File: src/rtl/pc_sequencer_pkg.sv
// Shared types for the fetch-stage program counter sequencer.
// Action codes 0-3 keep the values of the original PC action set.
package pc_sequencer_pkg;

  localparam int unsigned ACT_W = 3;

  typedef enum logic [ACT_W-1:0] {
    PC_NONE   = 3'd0,
    PC_INC    = 3'd1,
    PC_BRANCH = 3'd2,
    PC_JUMP   = 3'd3,
    PC_JREG   = 3'd4,
    PC_CALL   = 3'd5,
    PC_RET    = 3'd6,
    PC_ERET   = 3'd7
  } Pc_Action;

endpackage

File: src/rtl/pc_return_stack.sv
// Circular return-address stack with a saturating depth counter.
// When full, a push overwrites the oldest entry so the newest DEPTH returns survive.
module pc_return_stack #(
  parameter int unsigned ADDR_W = 32,
  parameter int unsigned DEPTH  = 8,
  localparam int unsigned PTR_W = $clog2(DEPTH),
  localparam int unsigned CNT_W = PTR_W + 1
) (
  input  logic              clk,
  input  logic              rst_n,
  input  logic              push_i,
  input  logic              pop_i,
  input  logic [ADDR_W-1:0] push_data_i,
  output logic [ADDR_W-1:0] top_o,
  output logic [CNT_W-1:0]  depth_o,
  output logic              empty_o
);

  logic [ADDR_W-1:0] mem_q [DEPTH];
  logic [PTR_W-1:0]  ptr_q, ptr_d;
  logic [CNT_W-1:0]  depth_q, depth_d;
  logic [PTR_W-1:0]  topIdx;

  // ptr_q always names the slot the next push writes; the top sits just below it
  assign topIdx  = ptr_q - PTR_W'(1);
  assign top_o   = mem_q[topIdx];
  assign depth_o = depth_q;
  assign empty_o = (depth_q == '0);

  always_comb begin
    ptr_d   = ptr_q;
    depth_d = depth_q;
    if (push_i) begin
      ptr_d = ptr_q + PTR_W'(1);
      if (depth_q != CNT_W'(DEPTH)) begin
        depth_d = depth_q + CNT_W'(1);
      end
    end else if (pop_i && !empty_o) begin
      ptr_d   = topIdx;
      depth_d = depth_q - CNT_W'(1);
    end
  end

  always_ff @(posedge clk or negedge rst_n) begin
    if (!rst_n) begin
      ptr_q   <= '0;
      depth_q <= '0;
    end else begin
      ptr_q   <= ptr_d;
      depth_q <= depth_d;
    end
  end

  always_ff @(posedge clk) begin
    if (push_i) begin
      mem_q[ptr_q] <= push_data_i;
    end
  end

endmodule

File: src/rtl/pc_sequencer.sv
// Fetch-stage program counter: trap/stall/action priority mux, target adders,
// EPC register and a return-address stack for CALL/RET.
module pc_sequencer
  import pc_sequencer_pkg::*;
#(
  parameter int unsigned    ADDR_W    = 32,
  parameter int unsigned    OFFSET_W  = 16,
  parameter int unsigned    JUMP_W    = 26,
  parameter int unsigned    STEP      = 4,
  parameter logic [ADDR_W-1:0] RESET  = '0,
  parameter logic [ADDR_W-1:0] TRAP_VEC = 'h80,
  parameter int unsigned    RAS_DEPTH = 8,
  localparam int unsigned   SKIP      = $clog2(STEP),
  localparam int unsigned   CNT_W     = $clog2(RAS_DEPTH) + 1
) (
  input  logic                clk,
  input  logic                rst_n,
  input  logic                stall_i,
  input  logic                trap_i,
  input  Pc_Action            act_i,
  input  logic [OFFSET_W-1:0] offset_i,
  input  logic [JUMP_W-1:0]   jump_i,
  input  logic [ADDR_W-1:0]   jreg_i,
  output logic [ADDR_W-1:0]   addr_o,
  output logic [ADDR_W-1:0]   epc_o,
  output logic [CNT_W-1:0]    ras_depth_o,
  output logic                ras_miss_o
);

  logic [ADDR_W-1:0] addr_q, addr_d;
  logic [ADDR_W-1:0] epc_q, epc_d;
  logic              miss_q, miss_d;

  logic [ADDR_W-1:0] incTarget, branchTarget, jumpTarget, jregTarget;
  logic [ADDR_W-1:0] rasTop;
  logic              rasPush, rasPop, rasEmpty;

  assign incTarget    = addr_q + ADDR_W'(STEP);
  assign branchTarget = addr_q + {{(ADDR_W-OFFSET_W-SKIP){offset_i[OFFSET_W-1]}}, offset_i, {SKIP{1'b0}}};
  assign jumpTarget   = {addr_q[ADDR_W-1:JUMP_W+SKIP], jump_i, {SKIP{1'b0}}};
  assign jregTarget   = jreg_i & ~ADDR_W'(STEP - 1);

  // Trap beats stall beats the action; a stalled cycle also clears the miss pulse
  always_comb begin
    addr_d  = addr_q;
    epc_d   = epc_q;
    miss_d  = 1'b0;
    rasPush = 1'b0;
    rasPop  = 1'b0;
    if (trap_i) begin
      epc_d  = addr_q;
      addr_d = TRAP_VEC;
    end else if (!stall_i) begin
      case (act_i)
        PC_NONE:   addr_d = addr_q;
        PC_INC:    addr_d = incTarget;
        PC_BRANCH: addr_d = branchTarget;
        PC_JUMP:   addr_d = jumpTarget;
        PC_JREG:   addr_d = jregTarget;
        PC_CALL: begin
          addr_d  = jumpTarget;
          rasPush = 1'b1;
        end
        PC_RET: begin
          if (rasEmpty) begin
            addr_d = jregTarget;
            miss_d = 1'b1;
          end else begin
            addr_d = rasTop;
            rasPop = 1'b1;
          end
        end
        PC_ERET:   addr_d = epc_q;
        default:   addr_d = addr_q;
      endcase
    end
  end

  always_ff @(posedge clk or negedge rst_n) begin
    if (!rst_n) begin
      addr_q <= RESET;
      epc_q  <= '0;
      miss_q <= 1'b0;
    end else begin
      addr_q <= addr_d;
      epc_q  <= epc_d;
      miss_q <= miss_d;
    end
  end

  pc_return_stack #(
    .ADDR_W (ADDR_W),
    .DEPTH  (RAS_DEPTH)
  ) u_ras (
    .clk         (clk),
    .rst_n       (rst_n),
    .push_i      (rasPush),
    .pop_i       (rasPop),
    .push_data_i (incTarget),
    .top_o       (rasTop),
    .depth_o     (ras_depth_o),
    .empty_o     (rasEmpty)
  );

  assign addr_o     = addr_q;
  assign epc_o      = epc_q;
  assign ras_miss_o = miss_q;

endmodule

File: config.mk
export PLATFORM = ihp-sg13g2
export DESIGN_NAME = pc_sequencer
export DESIGN_NICKNAME = d
export VERILOG_FILES = /design/src/rtl/pc_sequencer_pkg.sv /design/src/rtl/pc_return_stack.sv /design/src/rtl/pc_sequencer.sv
export SDC_FILE = /design/constraint.sdc
export NUM_CORES = 1
export LEC_CHECK = 0
export ABC_AREA = 1
export BUFFER_PORTS_ARGS = -buffer_cell sg13g2_buf_2
export CORE_UTILIZATION = 60
export DETAILED_ROUTE_END_ITERATION = 10
export PLACE_DENSITY = 0.93
export SKIP_CTS_REPAIR_TIMING = 1
export SYNTH_ARGS = -nofsm -noshare
export SYNTH_HDL_FRONTEND = slang
export SYNTH_SLANG_ARGS = --single-unit
File: constraint.sdc
create_clock -name clk -period 3.1 [get_ports clk]
set_input_delay 0.31 -clock clk [delete_from_list [all_inputs] [get_ports clk]]
set_output_delay 0.31 -clock clk [all_outputs]
set_load 0.005 [all_outputs]
==> Flow_metrics.wiki <==
{| class="wikitable"
! Metric !! Value
|-
| GP Congestion || 0.496
|-
| Overall fraction of global-route tracks in use || 0.146
|-
| Clock share of power || 0.250
|-
| Run status || complete, but fails checks
|-
| Internal Power || 11.2 mW
|-
| Area Overhead vs Synth || 20.0%
|-
| Wire length after detailed routing || around 86000 um
|-
| Failing checks || negative setup slack
|-
| Unrepaired setup endpoints after global routing || yes
|-
| Number of standard cells after synthesis || 1999
|-
| Final antenna diode count || 0
|-
| Achievable frequency || 295 MHz
|-
| Worst R2R Setup Slack || -290 ps
|-
| Well-Tap Cells || 0
|-
| Clock-pin slew on the worst setup and hold paths || 30 ps
|-
| Mean routed wirelength per cell || roughly 33 um
|-
| CP Capture Type || register
|-
| Max_slew headroom || 0.769
|-
| Synthesis-stage register bit count || 328
|-
| Least setup slack across all paths after layout || -287 ps
|-
| Share of layout cells above drive strength 1 || 0.111
|-
| Final hold slack || 167 ps
|-
| Largest delay share family, worst path || simple AND/OR/NAND/NOR gates
|-
| Count of pins on the block boundary || 150
|-
| Height of the die || 262 um
|-
| Critical path depth in cells || 36
|-
| Number of global-route vias before repair || 15996
|-
| Routed Antenna Nets || 0
|-
| Clock tree root driver cell || buf_8
|-
| Sum of negative setup slack || -7070 ps
|-
| Worst setup path end || addr_o[17]
|-
| Crit start category || register
|-
| Sequential fraction of the synthesis area || 0.520
|-
| Worst-Skew Late Latency || 340 ps
|-
| Filler Cells Inserted || ~1900
|-
| Critical path class || register to register
|-
| Yosys warns || 1
|-
| Cells on worst reg2reg path || 36
|-
| Critical path's most frequent cell || buf_1
|-
| Vias per cell || 7.15
|-
| Fin crit share || 1.09
|-
| Placeable core region || 50500 um2
|-
| Combined area of all synthesized cells || 30900 um2
|-
| Skew final || 20.2 ps
|-
| Worst vdd ir || 5960 uV
|-
| TritonCTS clock tree || built
|-
| Critical-path cell with the highest stage delay || dfrbpq_2
|-
| Number of I/O port buffers || 147
|-
| Number of nets in the final layout || 2660
|-
| Crit path launch || addr_o[3]
|-
| Leading cell types in the layout, fill and taps excluded || dfrbpq_1 (325), nor2_1 (319), buf_1 (296)
|-
| First drt pass iteration count || 5
|-
| Synthesized area divided by synthesized cell count || 15.5 um2
|-
| Hold Vio Cnt, Final || 0
|-
| Net load switching power || between 3 and 4 mW
|-
| Maximum buffer depth of the clock tree || 3
|-
| Pleak || 1150 nW
|-
| Total clock sinks || 328
|-
| Sw Ratio || 0.260
|-
| Arrival time at the worst endpoint || 3580 ps
|-
| Final standard cell utilization of the core || 0.734
|-
| Pins over their fanout limit || 0
|-
| Maximum single-stage delay on the critical path || about 190 ps
|-
| Minimum clock period after layout || roughly 3400 ps
|-
| Number of distinct library cell variants in the gate-level netlist after synthesis || 33
|-
| Combinational share of power || 0.198
|-
| Half-perimeter wire length of the detailed placement result || roughly 55000 um
|-
| Critical path required time || 3290 ps
|-
| Place WS || about 23 ps
|-
| Initial antenna violation count || 0
|-
| Largest fanout on the critical path || 4
|-
| Global-route wire length before repair || 119000 um
|-
| R2R Path Start || addr_o[3]
|-
| DRT iter0 DRCs || about 2400
|-
| Setup Viol. Count Final || 53
|-
| Class of the tightest hold or removal check || input pin to asynchronous set/reset pin
|-
| Fraction of power consumed by sequential logic || 0.552
|-
| Total power divided by cell area || about 400 nW/um2
|-
| Crit Reg-Reg Endpoint || addr_o[17]
|-
| Via count || 18468
|-
| Most common cell after layout, fill and taps aside || dfrbpq_1
|-
| Effective utilization at floorplan || 0.611
|-
| Pin count of the biggest net entering global routing || 9
|-
| Global-route congestion overflow total || 0
|-
| CTS H-tree depth || 3
|-
| DRC viols || 0
|-
| Number of buffers and inverters on the critical path || 18
|-
| Die Outline Area || 68600 um2
|-
| Die span in x || 262 um
|-
| Max-slew violation total from the final report || 0
|-
| Site row count || between 50 and 60
|-
| Tightest Pin Transition || 579 ps
|-
| Number of CTS-inserted buffers || 50
|-
| Maximum Capacitance Violations || 0
|}
power groups by stage:
stage	clock (mW)	sequential [mW]	combinational, mW
5_1_grt	3.91	8.47	3.24
6_report	3.80	8.39	3.00
3_5_place_dp	0	8.34	2.69
2_1_floorplan	0	8.15	1.88
4_1_cts	3.72	8.34	2.80
3_3_place_gp	0	8.28	2.52
synth_stat cells:
| master | count | area (um2) |
|---|---|---|
| a21o_1 | 1 | 12.7 |
| and4_1 | 3 | 43.5 |
| nor3_1 | 9 | 81.6 |
| mux2_1 | 16 | 290 |
| buf_8 | 20 | 472 |
| nand3_1 | 133 | 1210 |
| and3_1 | 2 | 25.4 |
| nand2_2 | 18 | 196 |
| a22oi_1 | 130 | 1410 |
| buf_4 | 5 | 72.6 |
| nand2b_1 | 25 | 227 |
| and2_1 | 2 | 18.1 |
| nor2_1 | 319 | 2320 |
| tiehi | 1 | 7.26 |
| nor4_1 | 2 | 21.8 |
| a221oi_1 | 12 | 174 |
| inv_2 | 12 | 87.1 |
| inv_1 | 114 | 621 |
| buf_16 | 2 | 90.7 |
| o21ai_1 | 75 | 680 |
| buf_1 | 155 | 1120 |
| xor2_1 | 15 | 218 |
| a21oi_2 | 2 | 29.0 |
| nand2_1 | 201 | 1460 |
| dfrbpq_1 | 328 | 16100 |
| nor2b_1 | 11 | 99.8 |
| nand3b_1 | 10 | 127 |
| a21oi_1 | 301 | 2730 |
| mux2_2 | 8 | 160 |
| xnor2_1 | 23 | 334 |
| nand4_1 | 30 | 327 |
| nor3_2 | 2 | 32.7 |
| nor2_2 | 12 | 131 |
final cells by class:
cell class,instances,area [um2],share of cell area
inverters,126,711,0.0192
tie cells,256,1860,0.0501
multi-input cells,1362,12400,0.335
clock buffers,57,2390,0.0645
flip-flops and latches,328,16100,0.434
repair buffers,455,3620,0.0977
worst min path at each step:
stage / slack (ps) / cells past startpoint / end
5_1_grt: 120 / 1 / epc_o[29]
4_1_cts: 150 / 1 / epc_o[25]
3_5_place_dp: 290 / 2 / epc_o[0]
6_report: 170 / 1 / epc_o[29]
2_1_floorplan: 280 / 2 / epc_o[0]
3_3_place_gp: 290 / 2 / u_ras.mem_q[4][29]
metrics by stage:
step	instances	cell area, um2	power, mW
floorplan	2254	32700	10.0
global placement	2428	33800	10.8
detailed placement	2428	33800	11.0
CTS	2485	36200	14.9
global route	2584	37100	15.6
finish	2584	37100	15.2
flip-flops by register name (all words and copies together), names as in the netlist:
name	flops
u_ras.mem_q	256
addr_o	32
epc_o	32
u_ras.depth_o	4
u_ras.ptr_q	3
ras_miss_o	1
cells by family (layout without fill, tap and decap cells):
kind of cell    Yosys count  in the layout  synth area share
other cells               1            256          0.000235
mux                      24             24            0.0146
compound gates          521            521             0.163
flops                   328            328             0.520
buf+inv                 308            638            0.0799
simple gates            779            779             0.204
xor+xnor                 38             38            0.0179
metal layers:
| layer | vias to the layer above | track usage | routed length [um] |
|---|---|---|---|
| Metal4 | 63 | 0.0205 | 14600 |
| Metal1 | 7926 | - | - |
| Metal5 | - | 0 | 363 |
| Metal2 | 8550 | 0.377 | 38600 |
| Metal3 | 1929 | 0.207 | 32800 |
Note: power is estimated with default switching activity, not from simulation.
